--- src/rtl/traffic_light_sequencer.sv ---
// Timed RED -> GREEN -> YELLOW phase sequencer feeding the traffic-light control unit.
// Define TRAFFIC_PED_SERVICE_EN to enable pedestrian early-exit from GREEN and ped_ack.
module traffic_light_sequencer #(
    parameter int RED_CYCLES    = 20,
    parameter int GREEN_CYCLES  = 30,
    parameter int YELLOW_CYCLES = 5,
    parameter int MIN_GREEN     = 10,
    parameter int CNT_W         = 8
) (
    input  logic             clk,
    input  logic             reset,
    input  logic             enable,
    input  logic             ped_req,
    output logic [1:0]       sw_traffic_lights,
    output logic [1:0]       phase,
    output logic [CNT_W-1:0] timer,
    output logic             ped_ack
);

    typedef enum logic [1:0] {
        IDLE   = 2'd0,
        RED    = 2'd1,
        GREEN  = 2'd2,
        YELLOW = 2'd3
    } state_t;

    localparam logic [CNT_W-1:0] RED_LAST    = CNT_W'(RED_CYCLES - 1);
    localparam logic [CNT_W-1:0] GREEN_LAST  = CNT_W'(GREEN_CYCLES - 1);
    localparam logic [CNT_W-1:0] YELLOW_LAST = CNT_W'(YELLOW_CYCLES - 1);

    state_t           state, state_nxt;
    logic [CNT_W-1:0] timer_nxt;
    logic [CNT_W-1:0] phase_last;
    logic [1:0]       sw_nxt;
    logic             ack_nxt;
    logic             ped_exit;
    logic             green_exit;

`ifdef TRAFFIC_PED_SERVICE_EN
    localparam logic [CNT_W-1:0] MIN_LAST = CNT_W'(MIN_GREEN - 1);

    logic ped_pending, pending_nxt;
    logic ped_seen;

    // A request arriving on the exit cycle itself counts as served by that exit.
    assign ped_seen = ped_pending | ped_req;
    assign ped_exit = (state == GREEN) && ped_seen && (timer >= MIN_LAST);
`else
    logic unused_ped_req;

    assign unused_ped_req = ped_req;
    assign ped_exit       = 1'b0;
`endif

    always_ff @(posedge clk or posedge reset) begin
        if (reset) begin
            state             <= IDLE;
            timer             <= '0;
            sw_traffic_lights <= 2'b01;
            ped_ack           <= 1'b0;
        end else begin
            state             <= state_nxt;
            timer             <= timer_nxt;
            sw_traffic_lights <= sw_nxt;
            ped_ack           <= ack_nxt;
        end
    end

`ifdef TRAFFIC_PED_SERVICE_EN
    always_ff @(posedge clk or posedge reset) begin
        if (reset) ped_pending <= 1'b0;
        else       ped_pending <= pending_nxt;
    end
`endif

    always_comb begin
        state_nxt  = state;
        timer_nxt  = timer;
        phase_last = RED_LAST;

        case (state)
            RED:     phase_last = RED_LAST;
            GREEN:   phase_last = GREEN_LAST;
            YELLOW:  phase_last = YELLOW_LAST;
            IDLE:    phase_last = RED_LAST;
        endcase

        if (enable) begin
            case (state)
                IDLE: begin
                    state_nxt = RED;
                    timer_nxt = '0;
                end
                RED, GREEN, YELLOW: begin
                    if (timer == phase_last || ped_exit) begin
                        timer_nxt = '0;
                        case (state)
                            RED:     state_nxt = GREEN;
                            GREEN:   state_nxt = YELLOW;
                            YELLOW:  state_nxt = RED;
                            IDLE:    state_nxt = RED;
                        endcase
                    end else begin
                        timer_nxt = timer + CNT_W'(1);
                    end
                end
            endcase
        end

        // Control unit must see Red while the sequencer is still idle.
        sw_nxt     = (state_nxt == IDLE) ? 2'b01 : state_nxt;
        green_exit = (state == GREEN) && (state_nxt == YELLOW);
    end

`ifdef TRAFFIC_PED_SERVICE_EN
    always_comb begin
        ack_nxt     = green_exit && ped_seen;
        pending_nxt = green_exit ? 1'b0 : ped_seen;
    end
`else
    always_comb begin
        ack_nxt = 1'b0;
        if (green_exit) ack_nxt = 1'b0;
    end
`endif

    assign phase = state;

endmodule

--- config.mk ---
export PLATFORM = ihp-sg13g2
export DESIGN_NAME = traffic_light_sequencer
export DESIGN_NICKNAME = d
export VERILOG_FILES = /design/src/rtl/traffic_light_sequencer.sv
export SDC_FILE = /design/constraint.sdc
export NUM_CORES = 1
export LEC_CHECK = 0
export BUFFER_PORTS_ARGS = -buffer_cell sg13g2_buf_4
export CORE_AREA = 18 18 81 84
export CTS_BUF_LIST = sg13g2_buf_4 sg13g2_buf_8
export DETAILED_ROUTE_END_ITERATION = 8
export DIE_AREA = 0 0 99 102
export GPL_ROUTABILITY_DRIVEN = 0
export PLACE_DENSITY = 0.58
export SETUP_SLACK_MARGIN = 0.3
export SLEW_MARGIN = 25
export SYNTH_ARGS = -nofsm -noshare
export SYNTH_HDL_FRONTEND = slang
export SYNTH_SLANG_ARGS = --single-unit
--- constraint.sdc ---
create_clock -name clk -period 1.7 [get_ports clk]
set_input_delay 0.17 -clock clk [delete_from_list [all_inputs] [get_ports clk]]
set_output_delay 0.17 -clock clk [all_outputs]
set_load 0.05 [all_outputs]
Word-level counts from Yosys, hierarchy flattened --
Cells that the tools add are included.
Operators by class: add/sub/neg operators 1, equality and inequality tests 4, multiplexer cells 8, reductions and logical operators 4
Operators with widths (number):
- case mux 8 bit (3 select lines) | 1
- case mux 8 bit (2 select lines) | 1
- adder 8 x 1 -> 8 bit, second input constant | 1
- == test 8 bit | 1
- 2-to-1 mux 8 bit | 1
- 2-to-1 mux 2 bit | 3
- case mux 2 bit (3 select lines) | 1
- == test 2 bit, second input constant | 2
- logical NOT 2 bit | 2
- case mux 2 bit (2 select lines) | 1
- OR reduction 3 bit | 1
- == test 2 x 1 -> 1 bit, second input constant | 1
- OR reduction 2 bit | 1
Storage, ports and cells: bits in registers 12, input bits 4, output and inout bits 13, logic and storage cells 20

Logic depth before layout (Yosys ltp) --
Gate-level depths: netlist of run 1.
depth after elaboration 9, depth in mapped cells 5, gate-level depth less buffers 4

Worst setup path before layout of run 1 --
OpenSTA, ideal clock, no wires.
path type register to register, start point register timer[0], end point register timer[7], library setup time 119 ps, arrival 1033 ps, data required time 1581 ps, slack 548 ps, cell stages (with the launch flop) 5, path buffers 0, clock period less this slack 1152 ps, path through dfrbpq_1 and4_2 nand4_1 or2_1 a21o_1
On the way: longest elaborated chain between the ends 3, elaborated cells between the ends (all ways) 4, those cells by class add/sub (1); eq/ne (1); mux (2)
RTL lines:
- from (decl) | RTL line 16 | output logic [CNT_W-1:0] timer,
- from (signal assigned) | RTL line 63 | timer <= timer_nxt;
- adder 8 x 1 -> 8 bit / == test 8 bit (equally long branches) | RTL line 104, 95
- 2-to-1 mux 8 bit (*) | RTL line 95 | if (timer == phase_last || ped_exit) begin
- case mux 8 bit (2 select lines) (*) | RTL line 89 | case (state)
Every way passes the cells marked *; elsewhere a longest branch is shown, timed or not. A chain may end at the register's enable or synchronous reset.

Worst setup path after layout of run 1 --
start point register timer[3], end point register state[0] (netlist: phase[0])
On the way: longest elaborated chain between the ends 4
RTL lines:
- == test 8 bit | RTL line 95
- 2-to-1 mux 2 bit | RTL line 95
- case mux 2 bit (2 select lines) | RTL line 89
- 2-to-1 mux 2 bit | RTL line 88 | if (enable) begin
- via state_nxt[0] | RTL line 31 | state_t state, state_nxt;
- to (signal assigned) | RTL line 62 | state <= state_nxt;
- to (decl) | RTL line 31
The timed path passes the listed nets, and every way through them passes these cells.

==> results.json, run 1 <==
{
  "drt-total-wl_microns": 1970,
  "grt_pass1_vias": 523,
  "dp_cells": 78,
  "power_per_cell_area_nw_per_um2": 829,
  "path_cells": "nand2b_1 -> a221oi_1 -> o21ai_1 -> mux2_1",
  "cp_max_fo": 8,
  "syn_nets": 69,
  "ctsResizeCount": 0,
  "clock.fmax_mhz": 828,
  "cap_violations": 0,
  "fp.dieArea_sq_um": 10100,
  "finalInstanceArea_sq_um": 1350,
  "p_comb_frac": 0.394,
  "relSlewSlack": 0.834,
  "final_cells": 82,
  "ys_seq_elements": 11,
  "yosysWarnings": 1,
  "ys_seq_area_frac": 0.486,
  "rsz0062_at_grt": "no",
  "clk_latency_ns": 0.17,
  "drv_fanout": 0,
  "fin_nets": 87,
  "synth.distinct_cells": 23,
  "grt_pass1_wl_microns": 3330,
  "floorplan.initialDensity": 0.276,
  "cp.arrival_ns": 1.27,
  "clockBufferDepth": 2,
  "dpl.hpwl_microns": 1490,
  "synth_comb_area_leader": "simple AND/OR/NAND/NOR gates",
  "endpoint_kind": "flip-flop",
  "critPathKind": "reg -> reg",
  "multi_input_area_sq_um": 506,
  "syn_avg_cell_area_sq_um": 17.1,
  "layout_commonest_cell": "buf_4",
  "final-hold-violation-count": 0,
  "cts.clk_slew.worst_paths_ns": 0.05,
  "peakVddDrop_uv": 1550,
  "internal_power_uw": 730,
  "synth_cells": 65,
  "power_switching_uw": 385,
  "placed_area_sq_um": 1300,
  "seq_area_sq_um": 539,
  "final_layout_size_suffix_gt1_frac": 0.220,
  "hold_buffers": 0,
  "tritoncts": "built",
  "yosys.area_share.simple": 0.275,
  "first_pass_iters": 3,
  "tightest_slew_ns": 0.416,
  "leakage_nw": 172,
  "cts_buffers": 3,
  "avgViaCountPerCell": 6.00,
  "cpMaxStageDelayCell": "o21ai_1",
  "status": "finished clean",
  "fill_cells": 268,
  "grt.overflow.total": 0,
  "max_stage_delay_ns": 0.37,
  "hold_slack_ns": 0.249,
  "h-tree-depth": 1,
  "core_sq_um": 4010,
  "grt_max_degree": 9,
  "die_height_microns": 102,
  "fin_skew_ns": 0.00260,
  "area_growth_pct": 21.4,
  "mostFrequentLayoutCells": "buf_4, dfrbpq_1, inv_1",
  "grt_antenna_before_repair": 0,
  "grt_usage": 0.0302,
  "wl_per_cell_microns": 24.1,
  "portBuffers": 14,
  "die_width_microns": 99,
  "synth_area_sq_um": 1110,
  "ant_nets": 0,
  "worstSetupStartpointType": "flip-flop",
  "power.share.switching": 0.345,
  "tns_ns": 0,
  "period_needed_ns": 1.21,
  "rows": 17,
  "antenna_cells": 0,
  "num_io_pins": 17,
  "drc": 0,
  "cts_sinks": 11,
  "hold_path.class": "in -> reg",
  "setup_viol_count_final": 0,
  "clock_power_share": 0.113,
  "num_tap_cells": 0,
  "synthXorXnorAreaFrac": 0.0917,
  "required_ns": 1.76,
  "initialDrtViolationCount": 50,
  "muxShareOfSynthArea": 0.0327,
  "finalCritPeriodShare": 0.710,
  "seqPwrFrac": 0.493,
  "cts_root_buf": "buf_4",
  "finalMaxSlewViolations": 0,
  "cts_setup_buffers": 0,
  "vias": 492,
  "fin_util": 0.336,
  "synth_compound_area_frac": 0.0573
}
[power groups by stage]
stage	Sequential, mW	Clock, mW	Combinational [mW]
2_1_floorplan	0.666	0	0.179
3_3_place_gp	0.553	0	0.438
3_5_place_dp	0.555	0	0.442
4_1_cts	0.550	0.130	0.445
5_1_grt	0.563	0.145	0.473
6_report	0.550	0.126	0.439
[critical path, delay by kind of cell (launching register included)]
kind               cells  cell delay, ns
AOI/OAI and AO/OA      2            0.46
DFF                    1            0.28
muxes                  1            0.24
and+or+nand+nor        1            0.11
[cell usage after synthesis]
master    count  area, sq um
nand3_1       2         18.1
buf_1         2         14.5
xor2_1        2         29.0
a221oi_1      2         29.0
o21ai_1       1         9.07
nor2_1        2         14.5
nand2_1       5         36.3
dfrbpq_1     11          539
or2_1         2         18.1
nand3b_1      1         12.7
nor4_1        3         32.7
inv_1         5         27.2
and3_1        5         63.5
nand2b_1      3         27.2
xnor2_1       5         72.6
nor2b_1       1         9.07
buf_4         1         14.5
a21o_1        2         25.4
nand4_1       1         10.9
tielo         1         7.26
and4_2        1         16.3
and2_1        5         45.4
mux2_1        2         36.3
[layer usage]
metal	global-route usage	routed length, microns	vias to the layer above
Metal5	0	0	-
Metal4	0	37	0
Metal3	0.0427	863	3
Metal2	0.0823	1070	229
Metal1	-	-	260
[area by class of cell]
cell class,count,area share
timing repair buffer,16,0.162
inverter,5,0.0202
multi-input combinational,45,0.376
sequential,11,0.400
tie,1,0.00539
clock inverter,1,0.00404
clock buffer,3,0.0323
[cell families (layout without fill, tap and decap cells)]
family,Yosys count,count (layout)
AO/OA/AOI/OAI,5,5
XOR/XNOR,7,7
buffers and inverters,8,25
flip-flops,11,11
multiplexers,2,2
other,1,1
AND/OR/NAND/NOR,31,31
[flip-flops by register name, summed over array words and instances, names as in the netlist]
register           count
timer                  8
sw_traffic_lights      1
phase                  2
[path summary, 6_finish.rpt]
| path | cells past startpoint | slack (ns) | start | to |
|---|---|---|---|---|
| min in group asynchronous | 2 | 0.32 | reset | timer[6] |
| worst max-delay path | 4 | 0.49 | timer[3] | phase[0] |
| worst max register to register | 4 | 0.49 | timer[3] | phase[0] |
| worst min register to register | 2 | 0.38 | timer[5] | timer[5] |
| max in group asynchronous | 3 | 1.13 | reset | timer[1] |
| worst min-delay path | 3 | 0.25 | enable | timer[0] |
[stage by stage]
step                      power (mW)  worst slack [ns]
after global routing            1.18             0.388
after floorplan                0.844             0.548
after detailed placement       0.997             0.489
final                           1.12             0.492
after global placement         0.991             0.531
after CTS                       1.12             0.482
(Power assumes the default switching activity.)
==> inputs of run 2 (changes only) <==
clock period = 1.2 ns   (was 1.7 ns; I/O delays follow)
==> run 2 against run 1 <==
  * Non-clock buffer count increased by 15
  * Count of clock-buffer cells in the layout unchanged
  * Total power increased by 50%
  * Critical endpoint is now phase[1]
  * Highest routed layer unchanged
==> results.json, run 2 (synthesis results as in run 1) <==
{
  "final-hold-violation-count": 0,
  "floorplan.initialDensity": 0.276,
  "finalCritPeriodShare": 0.796,
  "first_pass_iters": 4,
  "final_layout_size_suffix_gt1_frac": 0.340,
  "worst_slack_ns": 0.244,
  "cts_buffers": 3,
  "initialDrtViolationCount": 38,
  "num_tap_cells": 0,
  "finalMaxSlewViolations": 0,
  "grt_antenna_before_repair": 0,
  "fin_skew_ns": 0.000149,
  "dp_slack_ns": 0.183,
  "clk_latency_ns": 0.17,
  "grt_max_degree": 8,
  "cts_root_buf": "buf_4",
  "rsz0062_at_grt": "yes",
  "metal4WireLength_microns": 5,
  "critPathKind": "reg -> reg",
  "power_per_cell_area_nw_per_um2": 1120,
  "fin_util": 0.373,
  "hold_slack_ns": 0.204,
  "drc": 0,
  "wl_metal2_microns": 1310,
  "fin_nets": 102,
  "rows": 17,
  "grt_pass1_wl_microns": 3640,
  "grt.overflow.total": 0,
  "area_growth_pct": 34.9,
  "worstSetupStartpointType": "flip-flop",
  "fill_cells": 258,
  "required_ns": 1.23,
  "tritoncts": "built",
  "tns_ns": 0,
  "portBuffers": 14,
  "grt_pass1_vias": 586,
  "seq_area_sq_um": 552,
  "relSlewSlack": 0.924,
  "h-tree-depth": 1,
  "hold_path.class": "in -> reg",
  "status": "finished clean",
  "die_width_microns": 99,
  "endpoint_kind": "flip-flop",
  "layout_commonest_cell": "buf_4",
  "top_register": "timer",
  "cp_common_cell": "a221oi_1",
  "hold_buffers": 0,
  "grt_usage": 0.0322,
  "dpl.hpwl_microns": 1520,
  "num_io_pins": 17,
  "fp.dieArea_sq_um": 10100,
  "finalInstanceArea_sq_um": 1500,
  "drt-total-wl_microns": 2200,
  "drv_fanout": 0,
  "ant_nets": 0,
  "placed_area_sq_um": 1330,
  "cpMaxStageDelayCell": "dfrbpq_2",
  "antenna_cells": 0,
  "peakVddDrop_uv": 3140,
  "wl_metal3_microns": 884,
  "cap_violations": 0,
  "tightest_slew_ns": 0.189,
  "core_sq_um": 4010,
  "path_cells": "nand2b_1 -> a221oi_1 -> o21ai_1 -> buf_2 -> a221oi_1",
  "mostFrequentLayoutCells": "buf_4, buf_1, dfrbpq_2",
  "leakage_nw": 166,
  "avgViaCountPerCell": 5.38,
  "multi_input_area_sq_um": 524,
  "cp_max_fo": 4,
  "largest_register_ff_count": 8,
  "clockBufferDepth": 2,
  "cts.clk_slew.worst_paths_ns": 0.04,
  "cts_sinks": 11,
  "wl_per_cell_microns": 22.6,
  "max_stage_delay_ns": 0.20,
  "die_height_microns": 102,
  "vias": 522,
  "clock.fmax_mhz": 1050,
  "period_needed_ns": 0.956,
  "cp.arrival_ns": 0.99,
  "setup_viol_count_final": 0
}
[run 2: final cells by class]
| type | instances | share of cell area |
|---|---|---|
| sequential | 11 | 0.369 |
| multi-input combinational | 45 | 0.351 |
| timing repair buffer | 31 | 0.225 |
| clock buffer | 3 | 0.0291 |
| inverter | 5 | 0.0182 |
| tie | 1 | 0.00485 |
| clock inverter | 1 | 0.00364 |
[run 2: routing by layer]
metal | part of all wire | GRT usage
Metal5 | 0 | 0
Metal4 | 0.0023 | 0
Metal3 | 0.40 | 0.0472
Metal2 | 0.59 | 0.0856
[run 2: worst paths after layout]
kind | startpoint | to | slack (ns) | depth (start not counted)
max | timer[3] | phase[1] | 0.24 | 5
min | enable | timer[0] | 0.20 | 3
max reg2reg | timer[3] | phase[1] | 0.24 | 5
min reg2reg | timer[7] | timer[7] | 0.39 | 2
max in group asynchronous | reset | timer[2] | 0.70 | 3
min in group asynchronous | reset | phase[1] | 0.30 | 2
[run 2: critical path: cells and delay by family, from the launching register on]
kind	cells	cell delay [ns]
AOI/OAI and AO/OA	3	0.43
DFF	1	0.20
buffers and inverters	1	0.11
and+or+nand+nor	1	0.09
[run 2: power breakdown]
part | switching (mW) | internal (mW) | total [mW]
sequential | 0.0711 | 0.681 | 0.752
clock | 0.0790 | 0.0944 | 0.174
combinational | 0.423 | 0.328 | 0.751
total | 0.574 | 1.10 | 1.68
[run 2: per-stage QoR]
step / instances / total power, mW
CTS: 96 / 1.68
global placement: 81 / 1.43
global route: 97 / 1.76
detailed placement: 81 / 1.44
floorplan: 65 / 1.22
finish: 97 / 1.68
[run 2: what timing repair did]
item | CTS | global route
gates cloned | 0 | 0
pin swaps | 5 | 2
setup buffers | 11 | 1
gates resized for setup | 3 | 3
setup endpoints to repair | 11 | 11
==> inputs of run 3 (changes only) <==
clock period = 0.9 ns   (was 1.2 ns; I/O delays follow)
==> run 3 against run 2 <==
  * The run now ends with negative setup slack unresolved
  * Sequential power increased by 33%
  * Clock skew grew 0.0015 ns
  * Wire length grew 20%
  * Combinational power up 120%
  * Fmax down 8.1%
  * Utilization increased by 13 points
  * Register-to-register slack worse by 0.38 ns
  * Critical path depth up 2
  * Non-clock buffer count is 18 higher
  * Sequential share of layout area down 9.3 points
  * Die area did not move
==> results.json, run 3 (synthesis results as in run 1) <==
{
  "core_sq_um": 4010,
  "cts_root_buf": "buf_4",
  "cts.clk_slew.worst_paths_ns": 0.04,
  "grt_pass1_vias": 569,
  "portBuffers": 14,
  "cp.arrival_ns": 1.07,
  "leakage_nw": 147,
  "wl_per_cell_microns": 23.0,
  "grt.overflow.total": 0,
  "grt_max_degree": 8,
  "h-tree-depth": 1,
  "worst_slack_ns": -0.140,
  "grt_antenna_before_repair": 0,
  "cts_buffers": 3,
  "first_pass_iters": 4,
  "tightest_slew_ns": 0.250,
  "dpl.hpwl_microns": 1730,
  "clockBufferDepth": 2,
  "path_cells": "or2_1 -> a221oi_1 -> buf_1 -> buf_1 -> buf_1 -> and2_1 -> a221oi_1",
  "finalCritPeriodShare": 1.16,
  "cap_violations": 0,
  "power_per_cell_area_nw_per_um2": 1450,
  "final-hold-violation-count": 0,
  "vias": 609,
  "final_cells": 115,
  "max_stage_delay_ns": 0.20,
  "hold_slack_ns": 0.209,
  "top_register": "timer",
  "cp_max_fo": 4,
  "critPathBufInv": 3,
  "setup_viol_count_final": 11,
  "grt_usage": 0.0343,
  "num_io_pins": 17,
  "violations": "negative setup slack",
  "finalMaxSlewViolations": 0,
  "drc": 0,
  "cpMaxStageDelayCell": "dfrbpq_2",
  "period_needed_ns": 1.04,
  "cp_common_cell": "buf_1",
  "rsz0062_at_grt": "yes",
  "seq_area_sq_um": 553,
  "floorplan.initialDensity": 0.276,
  "fill_cells": 226,
  "clk_latency_ns": 0.17,
  "dp_cells": 99,
  "metal4WireLength_microns": 108,
  "final_layout_size_suffix_gt1_frac": 0.409,
  "rows": 17,
  "layout_commonest_cell": "buf_1",
  "fin_skew_ns": 0.00167,
  "die_width_microns": 99,
  "drt-total-wl_microns": 2640,
  "antenna_cells": 0,
  "endpoint_kind": "flip-flop",
  "peakVddDrop_uv": 24500,
  "grt_pass1_wl_microns": 3770,
  "area_growth_pct": 80.9,
  "wl_metal2_microns": 1580,
  "hold_buffers": 0,
  "num_tap_cells": 0,
  "hold_path.class": "in -> async",
  "wl_metal3_microns": 955,
  "die_height_microns": 102,
  "fin_nets": 120,
  "clock.fmax_mhz": 962,
  "ant_nets": 0,
  "cts_sinks": 11,
  "fp.dieArea_sq_um": 10100,
  "relSlewSlack": 0.900,
  "multi_input_area_sq_um": 521,
  "critPathTopFamily": "compound AO/OA/AOI/OAI gates",
  "initialDrtViolationCount": 61,
  "status": "finished, violations left",
  "tritoncts": "built",
  "avgViaCountPerCell": 5.30,
  "critPathKind": "reg -> reg",
  "worstSetupStartpointType": "flip-flop",
  "mostFrequentLayoutCells": "buf_1, buf_8, buf_2",
  "largest_register_ff_count": 8,
  "drv_fanout": 0,
  "required_ns": 0.93
}
-- run 3: changes by cell type in the layout (fill, tap and decap cells not counted), sizes merged --
cell	previous run	this run
buf	34	52
-- run 3: path summary, 6_finish.rpt --
check	from	to	slack, ns	cells after the start
min in group clk	enable	timer[0]	0.25	4
max	timer[0]	phase[1]	-0.14	7
max reg2reg	timer[0]	phase[1]	-0.14	7
min reg2reg	timer[5]	timer[5]	0.44	3
min	reset	timer[7]	0.21	2
max in group asynchronous	reset	timer[5]	0.49	3
-- run 3: power by group --
group | switching [mW] | internal [mW]
combinational | 0.692 | 0.985
sequential | 0.0908 | 0.908
clock | 0.108 | 0.126
-- run 3: routing by layer --
metal,GRT usage,part of all wire
Metal5,0,0
Metal4,0,0.041
Metal3,0.0465,0.36
Metal2,0.0959,0.60
-- run 3: area by class of cell --
type,count,share of cell area
clock buffer,3,0.0217
multi-input combinational,45,0.260
clock inverter,1,0.00271
tie,1,0.00362
sequential,11,0.276
inverter,5,0.0136
timing repair buffer,49,0.423
-- run 3: through the flow --
stage / TNS, ns / utilization / worst slack, ns / area (sq um) / total power [mW]
after global routing: -1.80 / 0.500 / -0.198 / 2000 / 3.03
after floorplan: -0.602 / - / -0.127 / 1120 / 1.62
after global placement: -0.524 / 0.366 / -0.0642 / 1470 / 2.00
after detailed placement: -0.688 / 0.366 / -0.0913 / 1470 / 2.03
after CTS: -0.500 / 0.435 / -0.0760 / 1740 / 2.60
final: -1.13 / 0.500 / -0.140 / 2000 / 2.91
-- run 3: repair_timing --
action	CTS	global route
setup buffers	5	7
gates resized for setup	29	17
pin swaps	11	6
hold endpoints to repair	0	0
setup endpoints to repair	22	23
